[config.mk]
export PLATFORM = ihp-sg13g2
export DESIGN_NAME = sa_wresp_router
export DESIGN_NICKNAME = d
export VERILOG_FILES = /design/src/rtl/sa_wresp_router_pkg.sv /design/src/rtl/sync_fifo.sv /design/src/rtl/sa_wresp_router.sv
export SDC_FILE = /design/constraint.sdc
export NUM_CORES = 1
export LEC_CHECK = 0
export BUFFER_PORTS_ARGS = -buffer_cell sg13g2_buf_2
export CORE_MARGIN = 24
export CORE_UTILIZATION = 40
export CTS_CLUSTER_DIAMETER = 80
export DETAILED_ROUTE_END_ITERATION = 10
export PLACE_DENSITY_LB_ADDON = 0.08
export SLEW_MARGIN = 20
export SYNTH_ARGS = -nofsm -noshare
export SYNTH_HDL_FRONTEND = slang
export SYNTH_HIERARCHICAL = 1
export SYNTH_SLANG_ARGS = --single-unit
export TNS_END_PERCENT = 50
[constraint.sdc]
create_clock -name ACLK_i -period 4.5 [get_ports ACLK_i]
set_input_delay 1.35 -clock ACLK_i [delete_from_list [all_inputs] [get_ports ACLK_i]]
set_output_delay 1.35 -clock ACLK_i [all_outputs]
set_load 0.1 [all_outputs]
[src/rtl/sa_wresp_router_pkg.sv]
// ============================================================================
// sa_wresp_router_pkg : BRESP encodings, merge priority and FSM states
// Revision: 1.0
// ============================================================================
`default_nettype none

package sa_wresp_router_pkg;

    localparam int RESP_W = 2;

    localparam logic [RESP_W-1:0] RESP_OKAY   = 2'd0;
    localparam logic [RESP_W-1:0] RESP_EXOKAY = 2'd1;
    localparam logic [RESP_W-1:0] RESP_SLVERR = 2'd2;
    localparam logic [RESP_W-1:0] RESP_DECERR = 2'd3;

    typedef enum logic [0:0] {
        ST_IDLE  = 1'b0,
        ST_MERGE = 1'b1
    } state_e;

    // Worst of two split-half responses: DECERR > SLVERR > EXOKAY > OKAY.
    function automatic logic [RESP_W-1:0] resp_merge(
        input logic [RESP_W-1:0] a,
        input logic [RESP_W-1:0] b
    );
        if ((a == RESP_DECERR) || (b == RESP_DECERR)) begin
            return RESP_DECERR;
        end else if ((a == RESP_SLVERR) || (b == RESP_SLVERR)) begin
            return RESP_SLVERR;
        end else if ((a == RESP_EXOKAY) || (b == RESP_EXOKAY)) begin
            return RESP_EXOKAY;
        end else begin
            return RESP_OKAY;
        end
    endfunction

endpackage

`default_nettype wire

[src/rtl/sync_fifo.sv]
// ============================================================================
// sync_fifo : full-flop synchronous FIFO with first-word fall-through head
// Revision: 1.0
// ============================================================================
`default_nettype none

module sync_fifo #(
    parameter int WIDTH = 1,
    parameter int DEPTH = 8
) (
    input  logic             clk_i,
    input  logic             rst_i,
    input  logic             wr_en_i,
    input  logic [WIDTH-1:0] wr_data_i,
    input  logic             rd_en_i,
    output logic [WIDTH-1:0] rd_data_o,
    output logic             full_o,
    output logic             empty_o
);

    localparam int PTR_W = (DEPTH > 1) ? $clog2(DEPTH) : 1;
    localparam int CNT_W = $clog2(DEPTH + 1);

    logic [WIDTH-1:0] mem_q [DEPTH];
    logic [PTR_W-1:0] wr_ptr_q;
    logic [PTR_W-1:0] rd_ptr_q;
    logic [CNT_W-1:0] count_q;
    logic             do_rd;
    logic             do_wr;

    function automatic logic [PTR_W-1:0] ptr_inc(input logic [PTR_W-1:0] p);
        return (p == PTR_W'(DEPTH - 1)) ? '0 : p + PTR_W'(1);
    endfunction

    assign full_o    = (count_q == CNT_W'(DEPTH));
    assign empty_o   = (count_q == '0);
    assign rd_data_o = mem_q[rd_ptr_q];

    // A pop in the same cycle frees the slot, so a push into a full FIFO is kept then.
    assign do_rd = rd_en_i & ~empty_o;
    assign do_wr = wr_en_i & (~full_o | do_rd);

    always_ff @(posedge clk_i) begin
        if (rst_i) begin
            wr_ptr_q <= '0;
            rd_ptr_q <= '0;
            count_q  <= '0;
            for (int i = 0; i < DEPTH; i++) begin
                mem_q[i] <= '0;
            end
        end else begin
            if (do_wr) begin
                mem_q[wr_ptr_q] <= wr_data_i;
                wr_ptr_q        <= ptr_inc(wr_ptr_q);
            end
            if (do_rd) begin
                rd_ptr_q <= ptr_inc(rd_ptr_q);
            end
            if (do_wr && !do_rd) begin
                count_q <= count_q + CNT_W'(1);
            end else if (!do_wr && do_rd) begin
                count_q <= count_q - CNT_W'(1);
            end
        end
    end

endmodule

`default_nettype wire

[src/rtl/sa_wresp_router.sv]
// ============================================================================
// sa_wresp_router : slave-side B return path; merges 4KB-split pairs and
// routes each response to its master. Option: SA_WRESP_ID_CHECK_EN.
// Revision: 1.0
// ============================================================================
`default_nettype none

module sa_wresp_router
    import sa_wresp_router_pkg::*;
#(
    parameter int MST_AMT         = 3,
    parameter int OUTSTANDING_AMT = 8,
    parameter int MST_ID_W        = $clog2(MST_AMT),
    parameter int TRANS_MST_ID_W  = 5,
    parameter int TRANS_SLV_ID_W  = TRANS_MST_ID_W + MST_ID_W,
    parameter int TRANS_WR_RESP_W = 2
) (
    input  logic                                ACLK_i,
    input  logic                                ARESET_i,
    input  logic                                ord_wr_en_i,
    input  logic                                ord_crossing_flag_i,
    output logic                                ord_full_o,
    input  logic [TRANS_SLV_ID_W-1:0]           s_BID_i,
    input  logic [TRANS_WR_RESP_W-1:0]          s_BRESP_i,
    input  logic                                s_BVALID_i,
    output logic                                s_BREADY_o,
    output logic [TRANS_MST_ID_W*MST_AMT-1:0]   m_BID_o,
    output logic [TRANS_WR_RESP_W*MST_AMT-1:0]  m_BRESP_o,
    output logic [MST_AMT-1:0]                  m_BVALID_o,
    input  logic [MST_AMT-1:0]                  m_BREADY_i,
    output logic                                id_err_o
);

    state_e                       state_q, state_d;
    logic                         ord_flag;
    logic                         ord_empty;
    logic                         s_hs;
    logic                         absorb;
    logic                         sel_ready;
    logic                         slot_oob;
    logic                         drain;

    logic                         slot_valid_q, slot_valid_d;
    logic [MST_ID_W-1:0]          slot_idx_q,   slot_idx_d;
    logic [TRANS_MST_ID_W-1:0]    slot_id_q,    slot_id_d;
    logic [TRANS_WR_RESP_W-1:0]   slot_resp_q,  slot_resp_d;
    logic [TRANS_SLV_ID_W-1:0]    merge_id_q,   merge_id_d;
    logic [TRANS_WR_RESP_W-1:0]   merge_resp_q, merge_resp_d;

    sync_fifo #(
        .WIDTH (1),
        .DEPTH (OUTSTANDING_AMT)
    ) u_ord_fifo (
        .clk_i     (ACLK_i),
        .rst_i     (ARESET_i),
        .wr_en_i   (ord_wr_en_i),
        .wr_data_i (ord_crossing_flag_i),
        .rd_en_i   (s_hs),
        .rd_data_o (ord_flag),
        .full_o    (ord_full_o),
        .empty_o   (ord_empty)
    );

    always_comb begin
        sel_ready = 1'b0;
        for (int k = 0; k < MST_AMT; k++) begin
            if (slot_idx_q == MST_ID_W'(k)) begin
                sel_ready = m_BREADY_i[k];
            end
        end
    end

    // Responses for a nonexistent master have no taker and are discarded after one cycle.
    assign slot_oob = (32'(slot_idx_q) >= MST_AMT);
    assign drain    = slot_valid_q & (slot_oob | sel_ready);
    assign absorb   = (state_q == ST_IDLE) & ord_flag;

    assign s_BREADY_o = ~ord_empty & (absorb | ~slot_valid_q | drain);
    assign s_hs       = s_BVALID_i & s_BREADY_o;

    always_ff @(posedge ACLK_i) begin
        if (ARESET_i) begin
            state_q      <= ST_IDLE;
            slot_valid_q <= 1'b0;
            slot_idx_q   <= '0;
            slot_id_q    <= '0;
            slot_resp_q  <= '0;
            merge_id_q   <= '0;
            merge_resp_q <= '0;
        end else begin
            state_q      <= state_d;
            slot_valid_q <= slot_valid_d;
            slot_idx_q   <= slot_idx_d;
            slot_id_q    <= slot_id_d;
            slot_resp_q  <= slot_resp_d;
            merge_id_q   <= merge_id_d;
            merge_resp_q <= merge_resp_d;
        end
    end

    always_comb begin
        state_d      = state_q;
        slot_valid_d = slot_valid_q & ~drain;
        slot_idx_d   = slot_idx_q;
        slot_id_d    = slot_id_q;
        slot_resp_d  = slot_resp_q;
        merge_id_d   = merge_id_q;
        merge_resp_d = merge_resp_q;

        if (s_hs) begin
            case (state_q)
                ST_IDLE: begin
                    if (absorb) begin
                        merge_id_d   = s_BID_i;
                        merge_resp_d = s_BRESP_i;
                        state_d      = ST_MERGE;
                    end else begin
                        slot_valid_d = 1'b1;
                        slot_idx_d   = s_BID_i[TRANS_SLV_ID_W-1 -: MST_ID_W];
                        slot_id_d    = s_BID_i[TRANS_MST_ID_W-1:0];
                        slot_resp_d  = s_BRESP_i;
                    end
                end
                ST_MERGE: begin
                    // The held first-half ID identifies the transaction.
                    slot_valid_d = 1'b1;
                    slot_idx_d   = merge_id_q[TRANS_SLV_ID_W-1 -: MST_ID_W];
                    slot_id_d    = merge_id_q[TRANS_MST_ID_W-1:0];
                    slot_resp_d  = resp_merge(merge_resp_q, s_BRESP_i);
                    state_d      = ST_IDLE;
                end
                default: state_d = ST_IDLE;
            endcase
        end
    end

    for (genvar k = 0; k < MST_AMT; k++) begin : g_lane
        assign m_BVALID_o[k] = slot_valid_q & (slot_idx_q == MST_ID_W'(k));
        assign m_BID_o[k*TRANS_MST_ID_W +: TRANS_MST_ID_W]    = slot_id_q;
        assign m_BRESP_o[k*TRANS_WR_RESP_W +: TRANS_WR_RESP_W] = slot_resp_q;
    end

`ifdef SA_WRESP_ID_CHECK_EN
    logic id_err_q;

    always_ff @(posedge ACLK_i) begin
        if (ARESET_i) begin
            id_err_q <= 1'b0;
        end else begin
            id_err_q <= s_hs & (state_q == ST_MERGE) & (s_BID_i != merge_id_q);
        end
    end

    assign id_err_o = id_err_q;
`else
    assign id_err_o = 1'b0;
`endif

endmodule

`default_nettype wire

# Word level (Yosys, flattened, before mapping)
# Memory sizes are Yosys's and may differ from the RTL's. A register that Yosys moved wholly into a read port is not among the register bits.
# Cells that the tools add are included.
dict set report word_totals {
  ff_bits 30
  latch_bits 0
  ram_bits 8
  mem_bits_ro 0
  in_bits 17
  output_inout_bits 27
  word_cells 91
  memories 1
}
# name depth width read_ports rd_clocked_by_memory_dff wr line_no
set mem_list {}
lappend mem_list {u_ord_fifo.mem_q 8 1 1 1 8 sync_fifo.sv:24} ;# logic [WIDTH-1:0] mem_q [DEPTH];
dict set report op_classes {
  addsub 4
  n_mul 0
  div_mod_pow 0
  order_cmp 1
  eq_ne 12
  shifts 0
  n_mux 31
  n_bitwise 19
  reduce_logical 13
}
# operator count
set op_table {}
lappend op_table {{3-bit 2-to-1 mux} 5}
lappend op_table {{1-bit 2-to-1 mux} 14}
lappend op_table {{1-bit bitwise AND} 10}
lappend op_table {{2-bit == test, second input constant} 5}
lappend op_table {{5-bit one-hot mux with 2 select lines} 1}
lappend op_table {{2-bit 2-to-1 mux} 4}
lappend op_table {{4-bit 2-to-1 mux} 2}
lappend op_table {{2-bit one-hot mux with 2 select lines} 2}
lappend op_table {{3-bit by 1-bit adder with 3-bit output, second input constant} 2}
lappend op_table {{2-bit by 1-bit == test with 1-bit output, second input constant} 3}
lappend op_table {{3-bit == test, second input constant} 2}
lappend op_table {{5-bit 2-to-1 mux} 1}
lappend op_table {{1-bit NOT} 5}
lappend op_table {{4-bit by 1-bit adder with 4-bit output, second input constant} 1}
lappend op_table {{4-bit == test, second input constant} 1}
lappend op_table {{4-bit zero test} 1}
lappend op_table {{1-bit bitwise OR} 4}
lappend op_table {{1-bit one-hot mux with 2 select lines} 2}
lappend op_table {{4-bit by 1-bit subtractor with 4-bit output, second input constant} 1}
lappend op_table {{1-bit logical OR} 3}
lappend op_table {{3-bit AND reduction} 1}
lappend op_table {{2-bit greater-or-equal comparator, second input constant} 1}
lappend op_table {{1-bit logical AND} 2}
lappend op_table {{1-bit zero test} 2}
lappend op_table {{5 further kinds} 5}

# Longest topological paths before layout
# Gate-level depths: netlist of run 1.
dict set report depth {
  depth_word 17
  depth_mapped 10
  mapped_depth_nobuf 8
}

# Cells and area by module
# The synthesis of run 1 kept the hierarchy.
# module n_inst cells_each area_per_inst_um2 seq_area_each_um2
set by_module_without_submodules {}
lappend by_module_without_submodules {sync_fifo 1 132 2251.7 1028.8}
lappend by_module_without_submodules {sa_wresp_router 1 143 2121.0 979.8}

# Worst setup path after synthesis of run 1
# OpenSTA, ideal clock, no wires.
dict set report synth_path {
  kind {input to output}
  startpoint {in m_BREADY_i[0]}
  endpoint {out s_BREADY_o}
  arrival_time_ps 2258
  t_required_ps 3150
  path_slack_ps 892
  cell_stages 5
  n_path_buf 1
  path_cell_list {nand2b_1 nand3_1 buf_8 nand2b_1 a21oi_1}
}
dict set report synth_via {
  elab_chain_cells 7
}
# item line_no
set synth_rtl {}
lappend synth_rtl {{from (decl)} sa_wresp_router.sv:30} ;# input logic [MST_AMT-1:0] m_BREADY_i,
lappend synth_rtl {{1-bit 2-to-1 mux (3 in a row)} sa_wresp_router.sv:67} ;# if (slot_idx_q == MST_ID_W'(k)) begin
lappend synth_rtl {{1-bit bitwise OR} sa_wresp_router.sv:75} ;# assign drain = slot_valid_q & (slot_oob | sel_ready);
lappend synth_rtl {{1-bit bitwise AND} sa_wresp_router.sv:75}
lappend synth_rtl {{1-bit bitwise OR} sa_wresp_router.sv:78} ;# assign s_BREADY_o = ~ord_empty & (absorb | ~slot_valid_q | drain);
lappend synth_rtl {{1-bit bitwise AND} sa_wresp_router.sv:78}
lappend synth_rtl {{to (decl)} sa_wresp_router.sv:26} ;# output logic s_BREADY_o,
# No other way between the ends.

# Final worst setup path of run 1
# Ends and elaborated chain as after synthesis.

==> flow_metrics.py, run 1 <==
metrics = {
    "status": {
        "status": "completed",
    },
    "clock_network": {
        "cts.htree.levels": 3,
        "cts_setup_buffers": 0,
        "cts_tree": "built",
        "postCtsHoldBufs": 0,
        "ctsLongestPathBuffers": 2,
        "cts_buffers": 9,
        "cts.sinks": 41,
        "cts.clk_slew.worst_paths_ns": 0.04,
        "cts_resized": 0,
        "clockRootBuffer": "buf_4",
        "insertion_delay_ns": 0.23,
    },
    "floorplanning": {
        "io-pin-count": 44,
        "rows": 27,
        "chipWidth_um": 153,
        "start_util": 0.411,
        "core_area_um2": 10600,
        "die_h_um": 153,
        "tapCellCount": 0,
        "die-area_um2": 23300,
    },
    "critical_path": {
        "cp.arrival_ns": 1.89,
        "worstSetupEndpointType": "output port",
        "crit_fanout": 2,
        "worstSetupStartpointType": "input port",
        "reg2reg_depth": 10,
        "path_class": "in2out",
        "cp.required_ns": 3.15,
    },
    "logic_synthesis": {
        "synth_seq_cells": 41,
        "avgSynthCellArea_um2": 15.9,
        "synthTopCellsByCount": "dfrbpq_1, a21oi_1, buf_1, nand2_1, nor2b_1",
        "synth_largest_area_cell": "dfrbpq_1",
        "ys.flop_type": "dfrbpq_1",
        "synthCells": 275,
        "yosysMostFrequentCell": "dfrbpq_1",
        "ys_types": 33,
        "yosys-top-cells-area": "dfrbpq_1, a21oi_1, mux2_1, nor2b_1, buf_1",
        "netlist_area_um2": 4370,
        "synth_warnings": 4,
        "synth_top_area_share": 0.459,
        "yosysSeqAreaShare": 0.459,
    },
    "timing": {
        "fin_setup_tns_ns": 0,
        "clock.fmax_mhz": 308,
        "hold_violations": 0,
        "slew-limit-headroom": 0.795,
        "final.setup_skew_ns": 0.00520,
        "rsz0062_at_grt": "no",
        "tightest_slew_ns": 0.515,
        "drv_fanout": 0,
        "period_minus_slack_ns": 3.24,
        "setup_viol": 0,
        "finalCritPeriodShare": 0.721,
        "drv_slew": 0,
    },
    "final_layout": {
        "fin_util": 0.476,
        "area_delta_synth_final_pct": 15.7,
        "final.fill_count": 664,
        "num-nets-final": 374,
        "antenna-diode-count": 0,
        "drive_gt1_frac": 0.155,
    },
    "run": {
        "drv_cap": 0,
    },
    "placement": {
        "gp_congestion": 0.524,
        "hpwl_um": 6160,
        "port-buffer-count": 42,
    },
    "power_and_ir_drop": {
        "p_sw_w": 0.000270,
        "p_comb_frac": 0.247,
        "seqPwrFrac": 0.574,
        "clockPowerShare": 0.179,
        "power_density_nw_per_um2": 185,
        "switching_share": 0.289,
        "p_int_w": 0.000664,
        "p_leak_nw": 362,
        "peakVddDrop_mv": 1.15,
    },
    "routing": {
        "drc": 0,
        "firstDrtPassIters": 4,
        "drt_iter0_drc": 137,
        "routedWlPerCell_um": 21.3,
        "postRouteAntennaNets": 0,
        "viasPerCell": 5.43,
        "vias": 1966,
        "drt_wl_total_um": 7720,
    },
    "global_routing": {
        "antenna_found_initial": 0,
        "grt_pass1_vias": 2057,
        "gr-usage-all-layers": 0.0469,
        "overflow": 0,
        "grt_max_degree": 9,
        "grt_pass1_wl_um": 12500,
    },
    "hold_path": {
        "hold_class": "reg2reg",
        "hold_depth": 2,
    },
}
==> flip-flops by register name, indices dropped and copies added (netlist names), named ones only <==
| register | flops |
|---|---|
| merge_id_q | 7 |
| merge_resp_q | 2 |
| slot_id_q | 5 |
| slot_idx_q | 2 |
| slot_resp_q | 2 |
| slot_valid_q | 1 |
| state_q | 1 |
| u_ord_fifo/count_q | 4 |
| u_ord_fifo/mem_q | 8 |
| u_ord_fifo/rd_ptr_q | 3 |
| u_ord_fifo/wr_ptr_q | 3 |
==> layout make-up <==
type / instances / area, µm² / area share
Clock buffer: 9 / 131 / 0.0258
Sequential cell: 41 / 2010 / 0.397
Clock inverter: 7 / 38.1 / 0.00753
Tie cell: 42 / 305 / 0.0603
Timing Repair Buffer: 64 / 541 / 0.107
Inverter: 8 / 45.4 / 0.00897
Multi-Input combinational cell: 191 / 1990 / 0.393
==> worst max-delay path: stages <==
cell and delay [ns]:
buf_2 0.05, nand2b_1 0.05, nand3_1 0.06, nand2b_1 0.08, a21oi_1 0.08, buf_2 0.23
==> per-stage QoR <==
step / hold WS (ns) / total power (W) / setup slack [ns] / instance area [µm²] / std cells
after global placement: 0.286 / 0.000773 / 1.26 / 4890 / 346
after floorplan: 0.276 / 0.000738 / 0.892 / 4660 / 314
after detailed placement: 0.291 / 0.000775 / 1.26 / 4890 / 346
after global routing: 0.332 / 0.000976 / 1.19 / 5060 / 362
final: 0.300 / 0.000934 / 1.26 / 5060 / 362
after CTS: 0.303 / 0.000943 / 1.25 / 5060 / 362
==> worst paths after layout <==
check / from / to / slack [ns]
setup reg to reg: flip-flop / u_ord_fifo/count_q[2]$_SDFFE_PP0P_ / 2.56
hold reg to reg: merge_id_q[3]$_SDFFE_PP0P_ / merge_id_q[3]$_SDFFE_PP0P_ / 0.30
setup / recovery: m_BREADY_i[0] / s_BREADY_o / 1.26
hold / removal: merge_id_q[3]$_SDFFE_PP0P_ / merge_id_q[3]$_SDFFE_PP0P_ / 0.30
==> logic make-up after synthesis <==
| group | after synthesis | share of synthesized area |
|---|---|---|
| mux | 15 | 0.0714 |
| other cells | 3 | 0.00498 |
| flops | 41 | 0.459 |
| compound gates | 52 | 0.115 |
| buf+inv | 40 | 0.0805 |
| simple gates | 121 | 0.259 |
| xor+xnor | 3 | 0.00996 |
==> metal layers <==
metal | GRT usage | vias up | routed length [µm]
Metal3 | 0.0745 | 14 | 3560
Metal1 | - | 1088 | -
Metal4 | 0 | 0 | 24
Metal2 | 0.118 | 864 | 4140
Metal5 | 0 | - | 0
==> power groups by stage <==
stage	Clock (W)	Sequential (W)	Combinational, W
after global placement	0	0.000543	0.000230
after CTS	0.000175	0.000536	0.000232
after floorplan	0	0.000568	0.000171
after global routing	0.000190	0.000538	0.000248
final	0.000167	0.000536	0.000231
after detailed placement	0	0.000543	0.000232
==> placed cells by master, fill, tap and decap left out, types with 2 or more instances in the layout <==
cell type and instances:
inv_1 14, or2_1 3, a221oi_1 3, nor3_1 11
nand4_1 6, nand2_1 21, xor2_1 3, nor4_1 2
nand3_1 6, dfrbpq_1 41, nor2_1 11, o21ai_1 10
and2_1 10, mux2_1 13, and3_1 11, nand2b_1 10
buf_4 9, tiehi 41, buf_1 22, buf_2 42
nor2b_1 20, a21oi_1 35, mux4_1 2, nand3b_1 4
a21o_1 4, or4_1 2
No activity file was read; power rests on OpenSTA's default activity.
==> run 2, diff against run 1 <==
==> constraint.sdc (replaced) <==
create_clock -name ACLK_i -period 2.63 [get_ports ACLK_i]
set_input_delay 0.789 -clock ACLK_i [delete_from_list [all_inputs] [get_ports ACLK_i]]
set_output_delay 0.789 -clock ACLK_i [all_outputs]
set_load 0.1 [all_outputs]
==> run 2 against run 1 <==
Net effect:
- clock power up 69%
- sequential power up 71%
- worst setup slack worse by 0.74 ns
- utilization up 0.20 points
==> flow_metrics.py, run 2 (synthesized netlist as in run 1, its figures left out) <==
metrics = {
    "floorplanning": {
        "io-pin-count": 44,
        "core_area_um2": 10600,
        "die-area_um2": 23300,
        "die_h_um": 153,
        "tapCellCount": 0,
        "start_util": 0.411,
        "chipWidth_um": 153,
        "rows": 27,
    },
    "power_and_ir_drop": {
        "peakVddDrop_mv": 2.24,
        "p_leak_nw": 359,
        "power_density_nw_per_um2": 314,
    },
    "status": {
        "status": "completed",
    },
    "timing": {
        "slew-limit-headroom": 0.826,
        "tightest_slew_ns": 0.436,
        "drv_fanout": 0,
        "clock.fmax_mhz": 473,
        "rsz0062_at_grt": "no",
        "drv_slew": 0,
        "setup_viol": 0,
        "final.setup_skew_ns": 0.00362,
        "fin_setup_tns_ns": 0,
        "finalCritPeriodShare": 0.803,
        "hold_violations": 0,
        "period_minus_slack_ns": 2.11,
    },
    "final_layout": {
        "drive_gt1_frac": 0.153,
        "multi_input_area_um2": 1990,
        "layout_common_cells": "buf_2, dfrbpq_1, tiehi, a21oi_1, buf_1",
        "largest_reg_flops": 8,
        "final_common_cell": "buf_2",
        "num-nets-final": 377,
        "final.fill_count": 666,
        "top_regs": "u_ord_fifo/mem_q x8, merge_id_q x7, slot_id_q x5",
        "antenna-diode-count": 0,
        "finalInstanceArea_um2": 5080,
        "area_delta_synth_final_pct": 16.2,
        "largest_register": "u_ord_fifo/mem_q",
        "seq_area_um2": 2010,
    },
    "clock_network": {
        "cts_buffers": 9,
        "cts_setup_buffers": 0,
        "cts.sinks": 41,
        "cts.htree.levels": 3,
        "cts.clk_slew.worst_paths_ns": 0.04,
        "ctsLongestPathBuffers": 2,
        "clockRootBuffer": "buf_4",
        "cts_resized": 0,
        "insertion_delay_ns": 0.23,
        "postCtsHoldBufs": 0,
        "cts_tree": "built",
    },
    "critical_path": {
        "path_class": "in2out",
        "crit_fanout": 2,
        "worstSetupStartpointType": "input port",
        "cp.required_ns": 1.84,
        "cp.arrival_ns": 1.32,
        "worstSetupEndpointType": "output port",
    },
    "placement": {
        "port-buffer-count": 42,
        "gp_congestion": 0.525,
        "placed_cell_area_um2": 4910,
        "hpwl_um": 5990,
    },
    "run": {
        "drv_cap": 0,
    },
    "global_routing": {
        "overflow": 0,
        "grt_pass1_wl_um": 11900,
        "gr-usage-all-layers": 0.0455,
        "antenna_found_initial": 0,
        "grt_max_degree": 9,
        "grt_pass1_vias": 1955,
    },
    "hold_path": {
        "hold_class": "reg2reg",
    },
    "routing": {
        "firstDrtPassIters": 4,
        "drc": 0,
        "routedWlPerCell_um": 20.6,
        "drt_wl_total_um": 7520,
        "viasPerCell": 5.29,
        "vias": 1932,
        "drt_iter0_drc": 83,
        "postRouteAntennaNets": 0,
    },
}
[run 2: changes by cell type in the layout (fill, tap and decap cells not counted)]
cell	change
buf_1	+3
[run 2: worst max-delay path, cell delays in order]
cell and delay, ns:
buf_2 0.05, nand2b_1 0.05, nand3_1 0.06, nand2b_1 0.08, a21oi_1 0.07, buf_2 0.23
[run 2: metrics by stage]
| step | total power [W] | utilization | std cells | setup slack (ns) | hold slack (ns) |
|---|---|---|---|---|---|
| 5_1_grt | 0.00166 | 0.478 | 365 | 0.442 | 0.324 |
| 3_3_place_gp | 0.00132 | 0.462 | 349 | 0.511 | 0.288 |
| 3_5_place_dp | 0.00133 | 0.462 | 349 | 0.505 | 0.291 |
| 6_report | 0.00159 | 0.478 | 365 | 0.518 | 0.300 |
| 2_1_floorplan | 0.00126 | - | 314 | 0.144 | 0.276 |
| 4_1_cts | 0.00161 | 0.478 | 365 | 0.503 | 0.304 |
[run 2: metal layers]
layer | track usage | up-vias | wire, µm
Metal2 | 0.119 | 830 | 4160
Metal4 | 0 | 0 | 56
Metal5 | 0 | - | 0
Metal3 | 0.0689 | 8 | 3310
Metal1 | - | 1094 | -
[run 2: path summary, 6_finish.rpt]
| path | cells after the start | to | slack [ns] | start |
|---|---|---|---|---|
| max | 6 | s_BREADY_o | 0.52 | m_BREADY_i[0] |
| min | 2 | merge_id_q[1]$_SDFFE_PP0P_ | 0.30 | merge_id_q[1]$_SDFFE_PP0P_ |
| max reg2reg | 9 | u_ord_fifo/count_q[2]$_SDFFE_PP0P_ | 0.87 | flip-flop |
| min reg2reg | 2 | merge_id_q[1]$_SDFFE_PP0P_ | 0.30 | merge_id_q[1]$_SDFFE_PP0P_ |
[run 2: cell type report]
class,instances,share of cell area
sequential,41,0.395
inverter,8,0.00893
multi-input combinational,191,0.392
clock buffer,9,0.0257
tie,42,0.0600
timing repair buffer,67,0.111
clock inverter,7,0.00750
[run 2: power by group]
part / switching [W] / internal (W)
clock: 0.000148 / 0.000134
combinational: 0.000286 / 0.000108
sequential: 0.0000218 / 0.000895
total: 0.000456 / 0.00114
==> run 3, diff against run 2 <==
==> constraint.sdc (replaced) <==
create_clock -name ACLK_i -period 2 [get_ports ACLK_i]
set_input_delay 0.6 -clock ACLK_i [delete_from_list [all_inputs] [get_ports ACLK_i]]
set_output_delay 0.6 -clock ACLK_i [all_outputs]
set_load 0.1 [all_outputs]
==> run 3 against run 2 <==
Net effect:
- first-iteration DRC count increased by 31%
- critical path type is now reg2out
- non-clock buffer count increased by 1
- combinational power increased by 38%
- largest cell class unchanged
==> flow_metrics.py, run 3 (synthesized netlist as in run 1, its figures left out) <==
metrics = {
    "status": {
        "status": "completed",
    },
    "floorplanning": {
        "chipWidth_um": 153,
        "die_h_um": 153,
        "rows": 27,
        "io-pin-count": 44,
        "die-area_um2": 23300,
        "start_util": 0.411,
        "tapCellCount": 0,
        "core_area_um2": 10600,
    },
    "routing": {
        "vias": 1974,
        "drt_wl_total_um": 7950,
        "postRouteAntennaNets": 0,
        "dr_wl_metal3_um": 3370,
        "drt_iter0_drc": 109,
        "firstDrtPassIters": 4,
        "wl_metal2_um": 4480,
        "drc": 0,
        "viasPerCell": 5.39,
        "top_layer": "Metal4",
        "metal4_length_um": 95,
        "routedWlPerCell_um": 21.7,
    },
    "clock_network": {
        "cts.sinks": 41,
        "clockRootBuffer": "buf_4",
        "insertion_delay_ns": 0.23,
        "cts.htree.levels": 3,
        "cts_setup_buffers": 0,
        "cts_resized": 0,
        "ctsLongestPathBuffers": 2,
        "cts_tree": "built",
        "postCtsHoldBufs": 0,
        "cts_buffers": 9,
        "cts.clk_slew.worst_paths_ns": 0.04,
    },
    "final_layout": {
        "layout_common_cells": "buf_2, dfrbpq_1, tiehi, a21oi_1, buf_1",
        "finalInstanceArea_um2": 5130,
        "multi_input_area_um2": 2000,
        "seq_area_um2": 2010,
        "antenna-diode-count": 0,
        "drive_gt1_frac": 0.161,
        "fin_util": 0.483,
        "final.fill_count": 654,
        "largest_reg_flops": 8,
        "largest_register": "u_ord_fifo/mem_q",
        "top_regs": "u_ord_fifo/mem_q x8, merge_id_q x7, slot_id_q x5",
        "num-nets-final": 378,
        "area_delta_synth_final_pct": 17.4,
        "final_common_cell": "buf_2",
    },
    "power_and_ir_drop": {
        "p_leak_nw": 361,
        "power_density_nw_per_um2": 415,
        "peakVddDrop_mv": 2.24,
    },
    "placement": {
        "placed_cell_area_um2": 4960,
        "port-buffer-count": 42,
        "place_ws_ns": 0.183,
        "hpwl_um": 6210,
        "gp_congestion": 0.519,
    },
    "critical_path": {
        "cp.arrival_ns": 1.25,
        "critPathMaxStageDelay_ns": 0.25,
        "cp_top_family": "multiplexers",
        "cp.required_ns": 1.40,
        "worstSetupEndpointType": "output port",
        "worst-path-buf-inv": 2,
        "worstSetupStartpointType": "flip-flop",
        "slowest_stage": "mux4_1",
        "crit_fanout": 4,
        "path_class": "reg2out",
        "crit_chain": "mux4_1, mux2_1, nand2b_1, buf_1, a21oi_2, buf_16",
    },
    "global_routing": {
        "grt_max_degree": 9,
        "overflow": 0,
        "antenna_found_initial": 0,
        "grt_pass1_vias": 2002,
        "gr-usage-all-layers": 0.0477,
        "grt_pass1_wl_um": 12600,
    },
    "timing": {
        "hold_violations": 0,
        "slew-limit-headroom": 0.875,
        "clock.fmax_mhz": 542,
        "tightest_slew_ns": 0.314,
        "drv_slew": 0,
        "fin_setup_tns_ns": 0,
        "fin_ws_ns": 0.154,
        "rsz0062_at_grt": "no",
        "final.setup_skew_ns": 0.00242,
        "finalCritPeriodShare": 0.923,
        "setup_viol": 0,
        "drv_fanout": 0,
        "period_minus_slack_ns": 1.85,
    },
    "hold_path": {
        "hold_class": "reg2reg",
    },
    "run": {
        "drv_cap": 0,
    },
}
==> run 3: changes by cell type in the layout (fill, tap and decap cells not counted), sizes merged <==
| cell | before | now |
|---|---|---|
| buf | 76 | 77 |
==> run 3: stage by stage <==
step	cells	power, W	hold WS (ns)
final	366	0.00213	0.301
after global routing	366	0.00223	0.322
after CTS	366	0.00216	0.303
after detailed placement	350	0.00177	0.291
after global placement	350	0.00177	0.284
after floorplan	314	0.00166	0.276
==> run 3: final cells by class <==
| type | instances | share of cell area |
|---|---|---|
| tie | 42 | 0.0594 |
| inverter | 8 | 0.00884 |
| sequential | 41 | 0.391 |
| clock buffer | 9 | 0.0255 |
| multi-input combinational | 191 | 0.389 |
| timing repair buffer | 68 | 0.119 |
| clock inverter | 7 | 0.00742 |
==> run 3: layer usage <==
metal | vias up | global-route usage
Metal1 | 1100 | -
Metal5 | - | 0
Metal4 | 0 | 0
Metal3 | 24 | 0.0693
Metal2 | 850 | 0.129
==> run 3: final timing paths <==
| check | end | startpoint | cells after the start | slack [ns] |
|---|---|---|---|---|
| max | s_BREADY_o | flip-flop | 6 | 0.15 |
| min | merge_id_q[6]$_SDFFE_PP0P_ | merge_id_q[6]$_SDFFE_PP0P_ | 2 | 0.30 |
| max reg2reg | u_ord_fifo/count_q[2]$_SDFFE_PP0P_ | u_ord_fifo/count_q[3]$_SDFFE_PP0P_ | 10 | 0.41 |
| min reg2reg | merge_id_q[6]$_SDFFE_PP0P_ | merge_id_q[6]$_SDFFE_PP0P_ | 2 | 0.30 |
==> run 3: worst register-to-register path, delay by kind of cell, from the launching register on <==
kind,cells,stage delay (ns)
AND/OR/NAND/NOR,3,0.48
flip-flops,1,0.24
AO/OA/AOI/OAI,4,0.37
buffers and inverters,3,0.36
==> run 3: report_power, final <==
group	total (W)	switching [W]	internal, W
clock	0.000378	0.000202	0.000176
sequential	0.00121	0.0000298	0.00118
combinational	0.000547	0.000384	0.000163
